--- src/rtl/tick_timer_fsm_pkg.sv ---
// Shared types and default widths for the tick timer.
package tick_timer_fsm_pkg;
    localparam int W_DEF  = 8;
    localparam int CW_DEF = 8;

    typedef enum logic [1:0] {
        ST_IDLE  = 2'd0,
        ST_RUN   = 2'd1,
        ST_PAUSE = 2'd2
    } state_e;
endpackage

--- src/rtl/tick_timer_cnt.sv ---
// Remaining-ticks register: clear, load and decrement, plus a terminal flag for the last tick.
module tick_timer_cnt
    import tick_timer_fsm_pkg::*;
#(
    parameter int W = W_DEF
) (
    input  logic         clk,
    input  logic         rstn,
    input  logic         clr_i,
    input  logic         load_i,
    input  logic         dec_i,
    input  logic [W-1:0] load_val_i,
    output logic [W-1:0] remaining_o,
    output logic         terminal_o
);
    logic [W-1:0] rem_q;

    always_ff @(posedge clk) begin
        if (!rstn)
            rem_q <= '0;
        else if (clr_i)
            rem_q <= '0;
        else if (load_i)
            rem_q <= load_val_i;
        else if (dec_i && rem_q > W'(1))
            rem_q <= rem_q - W'(1);
    end

    assign remaining_o = rem_q;
    assign terminal_o  = (rem_q == W'(1));
endmodule

--- src/rtl/tick_timer_fsm.sv ---
// One-shot/periodic tick timer: counts prescaler ticks down from a loaded period, pulses on expiry.
module tick_timer_fsm
    import tick_timer_fsm_pkg::*;
#(
    parameter int W  = W_DEF,
    parameter int CW = CW_DEF
) (
    input  logic          clk,
    input  logic          rstn,
    input  logic          tick_in,
    input  logic          start,
    input  logic          stop,
    input  logic          hold,
    input  logic          periodic,
    input  logic [W-1:0]  load_val,
    output logic          busy,
    output logic          expired,
    output logic [W-1:0]  remaining,
    output logic [CW-1:0] expire_cnt
);
    state_e        state_q, state_d;
    logic          busy_q, expired_q, mode_q;
    logic [W-1:0]  period_q;
    logic [CW-1:0] expire_cnt_q;

    logic          cnt_clr, cnt_load, cnt_dec, cnt_term, start_ld, term_hit;
    logic [W-1:0]  cnt_val;

    // Priority stop > start > hold > tick; start with a zero period aborts like stop.
    always_comb begin
        state_d  = state_q;
        cnt_clr  = 1'b0;
        cnt_load = 1'b0;
        cnt_dec  = 1'b0;
        cnt_val  = load_val;
        start_ld = 1'b0;
        term_hit = 1'b0;
        case (state_q)
            ST_IDLE: begin
                if (!stop && start && load_val != '0) begin
                    cnt_load = 1'b1;
                    start_ld = 1'b1;
                    state_d  = ST_RUN;
                end
            end
            ST_RUN, ST_PAUSE: begin
                if (stop || (start && load_val == '0)) begin
                    cnt_clr = 1'b1;
                    state_d = ST_IDLE;
                end else if (start) begin
                    cnt_load = 1'b1;
                    start_ld = 1'b1;
                    state_d  = ST_RUN;
                end else if (hold) begin
                    state_d = ST_PAUSE;
                end else if (state_q == ST_PAUSE) begin
                    state_d = ST_RUN;
                end else if (tick_in) begin
                    if (cnt_term) begin
                        term_hit = 1'b1;
                        if (mode_q) begin
                            cnt_load = 1'b1;
                            cnt_val  = period_q;
                        end else begin
                            cnt_clr = 1'b1;
                            state_d = ST_IDLE;
                        end
                    end else begin
                        cnt_dec = 1'b1;
                    end
                end
            end
            default: begin
                cnt_clr = 1'b1;
                state_d = ST_IDLE;
            end
        endcase
    end

    always_ff @(posedge clk) begin
        if (!rstn) begin
            state_q      <= ST_IDLE;
            busy_q       <= 1'b0;
            expired_q    <= 1'b0;
            mode_q       <= 1'b0;
            period_q     <= '0;
            expire_cnt_q <= '0;
        end else begin
            state_q   <= state_d;
            busy_q    <= (state_d != ST_IDLE);
            expired_q <= term_hit;
            if (start_ld) begin
                period_q <= load_val;
                mode_q   <= periodic;
            end
            if (term_hit && expire_cnt_q != '1)
                expire_cnt_q <= expire_cnt_q + CW'(1);
        end
    end

    tick_timer_cnt #(.W(W)) u_cnt (
        .clk        (clk),
        .rstn       (rstn),
        .clr_i      (cnt_clr),
        .load_i     (cnt_load),
        .dec_i      (cnt_dec),
        .load_val_i (cnt_val),
        .remaining_o(remaining),
        .terminal_o (cnt_term)
    );

    assign busy       = busy_q;
    assign expired    = expired_q;
    assign expire_cnt = expire_cnt_q;
endmodule

--- config.mk ---
export PLATFORM = ihp-sg13g2
export DESIGN_NAME = tick_timer_fsm
export DESIGN_NICKNAME = d
export VERILOG_FILES = /design/src/rtl/tick_timer_fsm_pkg.sv /design/src/rtl/tick_timer_cnt.sv /design/src/rtl/tick_timer_fsm.sv
export SDC_FILE = /design/constraint.sdc
export NUM_CORES = 1
export LEC_CHECK = 0
export BUFFER_PORTS_ARGS = -buffer_cell sg13g2_buf_2
export CORE_ASPECT_RATIO = 1.5
export CORE_MARGIN = 24
export CORE_UTILIZATION = 51
export DETAILED_ROUTE_END_ITERATION = 10
export PLACE_DENSITY = 0.76
export SYNTH_ARGS = -nofsm -noshare
export SYNTH_HDL_FRONTEND = slang
export SYNTH_SLANG_ARGS = --single-unit
--- constraint.sdc ---
create_clock -name clk -period 1.15 [get_ports clk]
set_input_delay 0.0575 -clock clk [delete_from_list [all_inputs] [get_ports clk]]
set_output_delay 0.0575 -clock clk [all_outputs]
set_load 0.1 [all_outputs]
# After elaboration in Yosys (flattened, before gate mapping)
# Cells that the tools add are included.
dict set report op_classes {
  addsub 2
  n_lt_le_gt_ge 1
  n_eq_ne 4
  mux 53
  bitwise 1
  n_reduce_logical 14
}
# operator n
set op_table {}
lappend op_table {{$mux W8} 10}
lappend op_table {{$mux W1} 31}
lappend op_table {{$mux W2} 8}
lappend op_table {{$add A8 B1 Y8 const B} 1}
lappend op_table {{$eq A8 B1 Y1 const B} 1}
lappend op_table {{$gt A8 B1 Y1 const B} 1}
lappend op_table {{$logic_not A8 Y1} 1}
lappend op_table {{$ne A8 B8 Y1 const B} 1}
lappend op_table {{$reduce_bool A8 Y1} 1}
lappend op_table {{$sub A8 B1 Y8 const B} 1}
lappend op_table {{$pmux W1 S2} 3}
lappend op_table {{$logic_and A1 B1 Y1} 5}
lappend op_table {{$pmux W2 S2} 1}
lappend op_table {{$reduce_bool A2 Y1} 2}
lappend op_table {{$reduce_or A2 Y1} 2}
lappend op_table {{$eq A2 B1 Y1 const B} 1}
lappend op_table {{$eq A2 B2 Y1 const B} 1}
lappend op_table {{$logic_not A2 Y1} 1}
lappend op_table {{$logic_not A1 Y1} 1}
lappend op_table {{$logic_or A1 B1 Y1} 1}
lappend op_table {{$not A1 Y1} 1}
dict set report word_totals {
  regBits 29
  in_bits 15
  out_inout_bits 18
  elab_cells 82
}

# Logic depth before layout (Yosys ltp)
# Gate-level depths: netlist of the first run.
dict set report depth {
  depth_word 11
  depth_mapped 8
  mapped_depth_nobuf 6
}

# By module
# A second synthesis of the first run with hierarchy kept.
dict set report unflattened {
  cells_unflattened 197
  area_unflattened_um2 3215.1
}
# module instances cells_per_inst area_each_um2 seq_area_each_um2
set modules_own_cells {}
lappend modules_own_cells {tick_timer_fsm 1 137 2315.2 1028.8}
lappend modules_own_cells {tick_timer_cnt 1 60 899.9 391.9}

# Least setup slack after synthesis of the first run
# No wires, ideal clock.
dict set report synth_path {
  kind {flip-flop to flip-flop}
  from {register u_cnt.rem_q[4], in the netlist u_cnt.remaining_o[4]}
  to {register expire_cnt_q[5], in the netlist expire_cnt[5]}
  setup_ps 124
  arrival_time_ps 1405
  t_required_ps 1026
  path_slack_ps -379
  stages_incl_launch_ff 7
  path_buffers 0
  synth_period_minus_slack_ps 1529
  cell_sequence {dfrbpq_1 -> nor3_1 -> nand3_1 -> nor4_2 -> nand4_1 -> xor2_1 -> nor2_1}
}
dict set report synth_between {
  elab_chain_len 9
}
# element line
set synth_rtl {}
lappend synth_rtl {{start, declared} tick_timer_cnt.sv:16} ;# logic [W-1:0] rem_q;
lappend synth_rtl {{start signal, assigned} tick_timer_cnt.sv:24} ;# rem_q <= load_val_i;
lappend synth_rtl {{start signal, assigned} tick_timer_cnt.sv:26} ;# rem_q <= rem_q - W'(1);
lappend synth_rtl {{$eq A8 B1 Y1} tick_timer_cnt.sv:30} ;# assign terminal_o = (rem_q == W'(1));
lappend synth_rtl {{$mux W1} tick_timer_fsm.sv:59} ;# if (cnt_term) begin
lappend synth_rtl {{$mux W1} tick_timer_fsm.sv:58} ;# end else if (tick_in) begin
lappend synth_rtl {{$mux W1} tick_timer_fsm.sv:56} ;# end else if (state_q == ST_PAUSE) begin
lappend synth_rtl {{$mux W1} tick_timer_fsm.sv:54} ;# end else if (hold) begin
lappend synth_rtl {{$mux W1} tick_timer_fsm.sv:50} ;# end else if (start) begin
lappend synth_rtl {{$mux W1} tick_timer_fsm.sv:47} ;# if (stop || (start && load_val == '0)) begin
lappend synth_rtl {{$mux W1} tick_timer_fsm.sv:38} ;# case (state_q)
lappend synth_rtl {{$logic_and A1 B1 Y1} tick_timer_fsm.sv:96} ;# if (term_hit && expire_cnt_q != '1)
lappend synth_rtl {{end signal, assigned} tick_timer_fsm.sv:97} ;# expire_cnt_q <= expire_cnt_q + CW'(1);
lappend synth_rtl {{end, declared} tick_timer_fsm.sv:24} ;# logic [CW-1:0] expire_cnt_q;
# Every way passes these cells.
# A chain may end at the register's enable or synchronous reset.

# Worst setup path in the final report of the first run
dict set report layout_path {
  from {register u_cnt.rem_q[7], in the netlist u_cnt.remaining_o[7]}
  to {register expire_cnt_q[6], in the netlist expire_cnt[6]}
}
# Same word-level chain as after synthesis.

==> impl_metrics.yaml, run 1 <==
sta:
  hold_violations: 0
  finalMaxSlewViolations: 0
  fmax_mhz: 824
  setup_violations: 16
  period_needed_ps: 1210
  max-slew-margin-rel_pct: 90.7
  worstMarginPinSlew_ps: 233
  drv_fanout: 0
  finalWorstSetupSlack_ps: -63.0
  fin_worst_skew_ps: 7.14
  rsz0062_at_grt: "yes"
  fin_hold_ws_ps: 34.3
  fin_crit_sh_pct: 105
global_route:
  antenna_found_initial: 0
  grt_max_degree: 9
  first_global_vias: 1768
  grt_pass1_wl_mm: 11.1
  grt.total_usage_pct: 6.56
  overflow: 0
place:
  place_area_um2: 3940
  dp_hpwl_mm: 5.41
  portBuffers: 32
  place.gp.congestion: 0.502
clock_network:
  cts-htree-levels: 3
  clock_sinks: 29
  clk_pin_slew_ps: 40
  tritoncts: "built"
  insertion_delay_ps: 220
  clockRootBuffer: "buf_4"
  cts_buffers: 9
  clk_path_buf_depth: 2
worst_setup_path:
  crit-reg2reg-launch: "u_cnt.remaining_o[7]"
  end_kind: "flip-flop"
  crit_start: "u_cnt.remaining_o[7]"
  cpMaxStageDelayCell: "nor4_2"
  crit_arrival_ps: 1320
  path_class: "reg -> reg"
  worstPathRequired_ps: 1260
  startpoint_type: "flip-flop"
  path_cells: "nor4_2 > buf_2 > nand2_2 > or3_2 > nor3_2 > mux2_1 > and2_1"
  cp_max_fo: 3
  cpPeakStageDelay_ps: 200
synthesis:
  ys_seq_area_share_pct: 46.1
  avgSynthCellArea_um2: 15.5
  synthFlopType: "dfrbpq_1"
  synth_top_area_share_pct: 46.1
  syn_inst: 199
  synth_top_cell_by_area: "dfrbpq_1"
  ys_types: 31
  synthTopCellsByArea: "dfrbpq_1, a21oi_1, nand2_1, nor2_1, a21o_1"
  ys_seq_elements: 29
  yosys_warnings: 1
  syn_area_um2: 3080
detailed_routing:
  wl_metal4_um: 334
  wl_metal2_mm: 3.87
  postRouteAntennaNets: 0
  drc_errors: 0
  routed-wl-metal3_mm: 2.77
  routed_wirelength_mm: 6.98
  post_drt_wl_per_cell_um: 21.3
  dr.pass1.iters: 4
  dr_total_vias: 1831
  drt_iter0_markers: 110
  viasPerCell: 5.60
floorplan:
  coreArea_um2: 5750
  die_y_um: 143
  ios: 33
  dieArea_um2: 16000
  rows: 24
  tapCellCount: 0
  dieWidth_um: 111
  initial_core_util_pct: 53.6
finish:
  utilization_pct: 75.1
  nets: 339
  areaGrowthSynthToFinish_pct: 40.1
  fill_cells: 298
  design_area_um2: 4310
  layout-drive-gt1-share_pct: 29.7
  diodes: 0
status:
  violations: "setup timing"
  status: "finished, violations left"
flow_run:
  drv_cap: 0
worst_hold_path:
  hold_path_class: "in -> reg"
  hp-start: "hold"
pwr:
  irDropWorstVdd_uv: 6300
  leakagePower_nw: 107
  cellPowerDensity_nw_per_um2: 553
-- final timing paths --
kind	endpoint	slack (ps)	depth (start not counted)
worst max register to register	expire_cnt[6]	-60	7
worst min register to register	period_q[2]	300	2
worst min-delay path	state_q[1]	30	3
worst max-delay path	expire_cnt[6]	-60	7
-- power breakdown --
part	total [mW]	internal (mW)	switching [mW]
clock	0.563	0.313	0.251
combinational	0.392	0.148	0.245
sequential	1.43	1.41	0.0156
total	2.39	1.87	0.511
-- kinds of logic (layout without fill, tap and decap cells) --
| family | count (synthesis) | in the layout | share of synthesized area [%] |
|---|---|---|---|
| AOI/OAI and AO/OA | 49 | 49 | 16.2 |
| and+or+nand+nor | 98 | 98 | 29.6 |
| muxes | 2 | 2 | 1.18 |
| xor gates and xnor gates | 7 | 7 | 3.30 |
| DFF | 29 | 29 | 46.1 |
| other | 1 | 29 | 0.236 |
| buffers and inverters | 13 | 113 | 3.30 |
-- layout make-up --
cell class	count	area (um^2)	area share, %
Multi-Input combinational cell	156	1640	38.0
Clock buffer	11	145	3.36
Sequential cell	29	1440	33.5
Tie cell	29	210	4.88
Timing Repair Buffer	94	831	19.3
Inverter	5	27.2	0.631
Clock inverter	3	16.3	0.378
-- routing by layer --
metal / vias up / track usage, % / part of all wire [%]
Metal1: 956 / - / -
Metal5: - / 0 / 0
Metal2: 813 / 18.7 / 55
Metal4: 0 / 0 / 4.8
Metal3: 62 / 8.90 / 40
-- metrics by stage --
stage	instances	total power [mW]	TNS (ps)	setup WS, ps
after global routing	327	2.49	-2390	-164
after detailed placement	305	1.80	-920	-89.4
final	327	2.39	-641	-63.0
after floorplan	227	1.67	-1430	-193
after global placement	305	1.80	-530	-72.7
after CTS	323	2.38	-956	-94.5
-- registers in the layout (all words and copies together) (netlist names) --
name,cells
expired,1
period_q,8
u_cnt.remaining_o,8
busy,1
state_q,2
mode_q,1
expire_cnt,8
-- placed cells by master (no fill, tap or decap), types with 3 or more instances in the layout --
cell and instances:
dfrbpq_2 13, buf_2 45, o21ai_1 9, buf_4 10, nand3_1 9, a21o_1 7
nand2_1 21, dlygate4sd3_1 3, a22oi_1 6, nor3_1 5, nor4_2 4, buf_1 45
inv_1 8, nand2b_1 5, a21oi_2 8, nor2_1 18, a21oi_1 15, nand2_2 3
and2_1 9, dfrbpq_1 16, tiehi 29, xor2_1 7, nand4_1 3, nor4_1 4
or2_1 3
-- cell usage after synthesis (3+ instances only) --
master and number:
nand4_1 3, nor3_1 6, nor2_1 18, buf_1 7, o21ai_1 9, nand3_1 9, or2_1 3, a21oi_1 23
nor4_1 6, and4_1 3, xor2_1 7, dfrbpq_1 29, nand2b_1 5, inv_1 5, a22oi_1 6, and2_1 9
a21o_1 9, nand2_1 24
-- critical path, delay by kind of cell, from the launching register on --
family	cells	cell delay [ps]
simple gates	5	600
mux	1	180
buf+inv	1	140
flops	1	190
-- timing repair --
action	in CTS	in global routing
pin swaps	22	12
endpoints found under the setup margin	17	20
resized for setup	11	12
setup buffers	3	3
cloned	0	0
hold buffers	1	2
endpoints found under the hold margin	1	2
No activity file was read; power rests on OpenSTA's default activity.
==> inputs of run 2 (changes only) <==
Settings changed: BUFFER_PORTS_ARGS -buffer_cell sg13g2_buf_2 to not set, CORE_ASPECT_RATIO 1.5 to not set, CORE_UTILIZATION 51 to 56, DONT_BUFFER_PORTS set to 1, PLACE_DENSITY 0.76 to 0.75.
==> run 2 against run 1 <==
Against the previous run: the flow still finishes with violations (setup timing); critical path depth rose by 1; combinational power rose by 2%; power rose by 2.0%; cell count fell by 3.7%; sequential cell count did not move; critical endpoint is now u_cnt.remaining_o[4]; clock-buffer cell count rose by 2; largest cell class unchanged.
==> impl_metrics.yaml, run 2 (synthesized netlist as in run 1, its figures left out) <==
detailed_routing:
  viasPerCell: 5.94
  routed_wirelength_mm: 7.76
  dr.pass1.iters: 4
  post_drt_wl_per_cell_um: 24.6
  drc_errors: 0
  drt_iter0_markers: 145
  routed-wl-metal3_mm: 3.52
  postRouteAntennaNets: 0
  wl_metal4_um: 408
  dr_total_vias: 1871
  wl_metal2_mm: 3.83
clock_network:
  clk_path_buf_depth: 2
  clockRootBuffer: "buf_4"
  clock_sinks: 29
  cts_buffers: 9
  tritoncts: "built"
  insertion_delay_ps: 220
  clk_pin_slew_ps: 40
  cts-htree-levels: 3
finish:
  multi_input_area_um2: 1670
  nets: 325
  fill_cells: 178
  final_common_cell: "buf_1"
  fin_cells: 315
  seqCellArea_um2: 1450
  layout-drive-gt1-share_pct: 22.2
  areaGrowthSynthToFinish_pct: 40.4
  diodes: 0
  layout_common_cells: "buf_1, tiehi, nand2_1"
  utilization_pct: 85.9
floorplan:
  dieArea_um2: 14900
  dieWidth_um: 122
  die_y_um: 122
  rows: 18
  initial_core_util_pct: 61.2
  ios: 33
  tapCellCount: 0
  coreArea_um2: 5030
pwr:
  leakagePower_nw: 76.2
  intPower_mw: 1.90
  switching_share_pct: 21.8
  p_total_mw: 2.43
  comb_power_share_pct: 16.4
  p_clk_share_pct: 24.5
  p_switching_uw: 531
  irDropWorstVdd_uv: 5520
  cellPowerDensity_nw_per_um2: 563
  seqPwrFrac_pct: 59.1
global_route:
  overflow: 0
  grt_pass1_wl_mm: 11.3
  first_global_vias: 1801
  grt.total_usage_pct: 7.08
  antenna_found_initial: 0
  grt_max_degree: 10
worst_setup_path:
  cp_max_fo: 4
  end_kind: "flip-flop"
  crit_arrival_ps: 1370
  r2r_slack_ps: -140
  path_class: "reg -> reg"
  crit_start: "state_q[0]"
  crit-reg2reg-launch: "state_q[0]"
  cpMaxStageDelayCell: "dfrbpq_2"
  cpPeakStageDelay_ps: 200
  path_cells: "nand2b_1 > a21o_2 > buf_2 > buf_1 > nor4_2 > xor2_1 > nand2_1 > a21oi_2"
  startpoint_type: "flip-flop"
  worstPathRequired_ps: 1240
sta:
  fmax_mhz: 776
  fin_tns_setup_ps: -1050
  finalMaxSlewViolations: 0
  worstMarginPinSlew_ps: 486
  setup_violations: 17
  rsz0062_at_grt: "yes"
  hold_violations: 0
  max-slew-margin-rel_pct: 80.6
  period_needed_ps: 1290
  drv_fanout: 0
  finalWorstSetupSlack_ps: -138
  fin_crit_sh_pct: 112
  fin_worst_skew_ps: 8.78
status:
  status: "finished, violations left"
  violations: "setup timing"
place:
  dp_slack_ps: -129
  portBuffers: 0
  dp_hpwl_mm: 5.43
  place.gp.congestion: 0.530
  dp_cells: 274
flow_run:
  drv_cap: 0
worst_hold_path:
  hold_path_class: "in -> reg"
  hp-start: "load_val[7]"
[run 2: cell types whose count changed in the layout (fill, tap and decap cells not counted), sizes merged]
cell | previous run | this run
buf | 102 | 81
dlygate4sd3 | 3 | 12
[run 2: area by class of cell]
class,instances,share of cell area [%]
Clock inverter,3,0.378
Sequential cell,29,33.5
Tie cell,29,4.87
Multi-Input combinational cell,156,38.6
Timing Repair Buffer,80,18.3
Clock buffer,13,3.69
Inverter,5,0.630
[run 2: metrics by stage]
stage | instance area [um^2] | hold slack, ps
global placement | 3670 | 122
detailed placement | 3670 | 123
CTS | 4140 | 6.27
floorplan | 3350 | 142
global route | 4320 | 17.8
finish | 4320 | 31.6
[run 2: power by group through the flow]
stage          clock (mW)  sequential [mW]  combinational, mW
6_report            0.597             1.44              0.399
5_1_grt             0.658             1.44              0.424
4_1_cts             0.608             1.44              0.349
3_5_place_dp            0             1.45              0.306
3_3_place_gp            0             1.45              0.301
2_1_floorplan           0             1.51              0.151
[run 2: path summary, 6_finish.rpt]
kind | endpoint | cells past startpoint
worst min-delay path | u_cnt.remaining_o[7] | 2
worst max-delay path | u_cnt.remaining_o[4] | 8
worst max register to register | u_cnt.remaining_o[4] | 8
worst min register to register | period_q[0] | 2
[run 2: worst max-delay path: cells and delay by family, from the launching register on]
kind / cells / cell delay, ps
AND/OR/NAND/NOR: 3 / 350
AO/OA/AOI/OAI: 2 / 270
flip-flops: 1 / 200
buffers and inverters: 2 / 180
XOR/XNOR: 1 / 150
[run 2: routing by layer]
layer	GRT usage [%]	up-vias	part of all wire [%]
Metal3	11.7	75	45
Metal2	17.2	869	49
Metal4	0	0	5.3
Metal5	0	-	0
Metal1	-	927	-
[run 2: repair_timing]
item,CTS,global route
endpoints found under the hold margin,11,1
setup buffers,4,10
pin swaps,16,19
resized for setup,17,18
endpoints found under the setup margin,19,28
cloned,0,0
hold buffers,11,2
==> inputs of run 3 (changes only) <==
Settings changed: ABC_CLOCK_PERIOD_IN_PS set to 1150, CORE_ASPECT_RATIO set to 1.5, CORE_UTILIZATION 56 to 50, CTS_CLUSTER_SIZE set to 6, PLACE_DENSITY 0.75 to 0.68.
==> run 3 against run 2 <==
Against the previous run: design area fell by 3.1%; power fell by 0.44%; clock skew rose by 4.9 ps; fmax fell by 2.0%; routed wire length fell by 5.0%; largest power group unchanged; clock power rose by 2%; the run ends with hold timing, setup timing unresolved; worst setup slack got worse by 26 ps; cell count fell by 2.5%; non-clock buffer count fell by 8.
==> impl_metrics.yaml, run 3 (synthesized netlist as in run 1, its figures left out) <==
status:
  status: "finished, violations left"
  violations: "hold timing, setup timing"
detailed_routing:
  wl_metal2_mm: 4.13
  dr_total_vias: 1872
  drt_iter0_markers: 206
  wl_metal4_um: 481
  routed-wl-metal3_mm: 2.76
  post_drt_wl_per_cell_um: 24.0
  dr.pass1.iters: 4
  viasPerCell: 6.10
  postRouteAntennaNets: 0
  drc_errors: 0
  routed_wirelength_mm: 7.37
sta:
  fmax_mhz: 761
  setup_violations: 15
  worstMarginPinSlew_ps: 487
  finalWorstSetupSlack_ps: -164
  rsz0062_at_grt: "yes"
  finalMaxSlewViolations: 0
  max-slew-margin-rel_pct: 80.6
  period_needed_ps: 1310
  fin_crit_sh_pct: 114
  drv_fanout: 0
  fin_worst_skew_ps: 13.6
  fin_hold_ws_ps: -72.7
  hold_violations: 2
pwr:
  irDropWorstVdd_uv: 5330
  leakagePower_nw: 124
  cellPowerDensity_nw_per_um2: 579
global_route:
  grt.total_usage_pct: 6.38
  first_global_vias: 1749
  antenna_found_initial: 0
  grt_max_degree: 10
  grt_pass1_wl_mm: 11.3
  overflow: 0
worst_setup_path:
  cp_max_fo: 8
  startpoint_type: "flip-flop"
  path_class: "reg -> reg"
  worstPathRequired_ps: 1240
  crit_arrival_ps: 1400
  rr_worst_depth: 7
  r2r_slack_ps: -160
  end_kind: "flip-flop"
finish:
  areaGrowthSynthToFinish_pct: 36.0
  fill_cells: 277
  layout_common_cells: "buf_1, tiehi, nand2_1"
  diodes: 0
  final_common_cell: "buf_1"
  layout-drive-gt1-share_pct: 21.2
  nets: 317
worst_hold_path:
  hold_path_class: "in -> reg"
  whs_path_depth: 1
floorplan:
  dieArea_um2: 16200
  rows: 24
  dieWidth_um: 112
  coreArea_um2: 5790
  die_y_um: 144
  initial_core_util_pct: 53.2
  tapCellCount: 0
  ios: 33
place:
  dp_slack_ps: -94.6
  place.gp.congestion: 0.505
  dp_hpwl_mm: 5.57
  portBuffers: 0
clock_network:
  clockRootBuffer: "buf_4"
  cts.hold.buffers_added: 10
  tritoncts: "built"
  clk_path_buf_depth: 2
  clock_sinks: 29
  clk_pin_slew_ps: 50
  insertion_delay_ps: 230
  cts-htree-levels: 3
  cts_buffers: 9
flow_run:
  drv_cap: 0
==> run 3: final timing paths <==
kind | end | start
max reg2reg | u_cnt.remaining_o[2] | state_q[0]
min | expire_cnt[6] | rstn
max | u_cnt.remaining_o[2] | state_q[0]
min reg2reg | expire_cnt[7] | expire_cnt[7]
==> run 3: area by class of cell <==
type | count | area, um^2 | share of cell area (%)
multi-input cells | 156 | 1640 | 39.2
flip-flops and latches | 29 | 1450 | 34.5
repair buffers | 72 | 686 | 16.4
tie cells | 29 | 210 | 5.03
clock buffers | 13 | 160 | 3.81
inverters | 5 | 27.2 | 0.650
clock inverters | 3 | 16.3 | 0.390
==> run 3: timing repair <==
action                     in CTS  in global routing
hold endpoints to repair       10                  2
setup buffers                   7                  4
pin swaps                       8                 17
setup endpoints to repair      14                 28
resized for setup              12                 17
==> run 3: layer usage <==
| layer | GRT usage [%] | share of wire, % | up-vias |
|---|---|---|---|
| Metal5 | 0 | 0.014 | - |
| Metal4 | 0.484 | 6.5 | 2 |
| Metal3 | 8.44 | 37 | 97 |
| Metal2 | 17.6 | 56 | 861 |
| Metal1 | - | - | 912 |
==> run 3: metrics by stage <==
stage / setup TNS [ps] / utilization (%) / total power, mW / instances / instance area, um^2
after detailed placement: -506 / 62.8 / 1.75 / 270 / 3640
after global placement: -295 / 62.8 / 1.75 / 270 / 3640
after global routing: -3120 / 72.3 / 2.52 / 307 / 4190
after floorplan: -1430 / - / 1.67 / 227 / 3350
after CTS: -452 / 70.5 / 2.38 / 303 / 4080
final: -1320 / 72.3 / 2.42 / 307 / 4190
==> run 3: power by group <==
group	switching [mW]	total [mW]	internal, mW
sequential	0.0227	1.44	1.41
combinational	0.228	0.377	0.150
clock	0.276	0.609	0.333
total	0.527	2.42	1.90
==> run 3: critical path, cell delays in order (launching register included) <==
cell,delay (ps)
dfrbpq_2,200
nand2b_1,90
nand3_1,100
buf_4,120
a221oi_1,260
nor2_2,170
a21o_1,150
a21oi_1,90
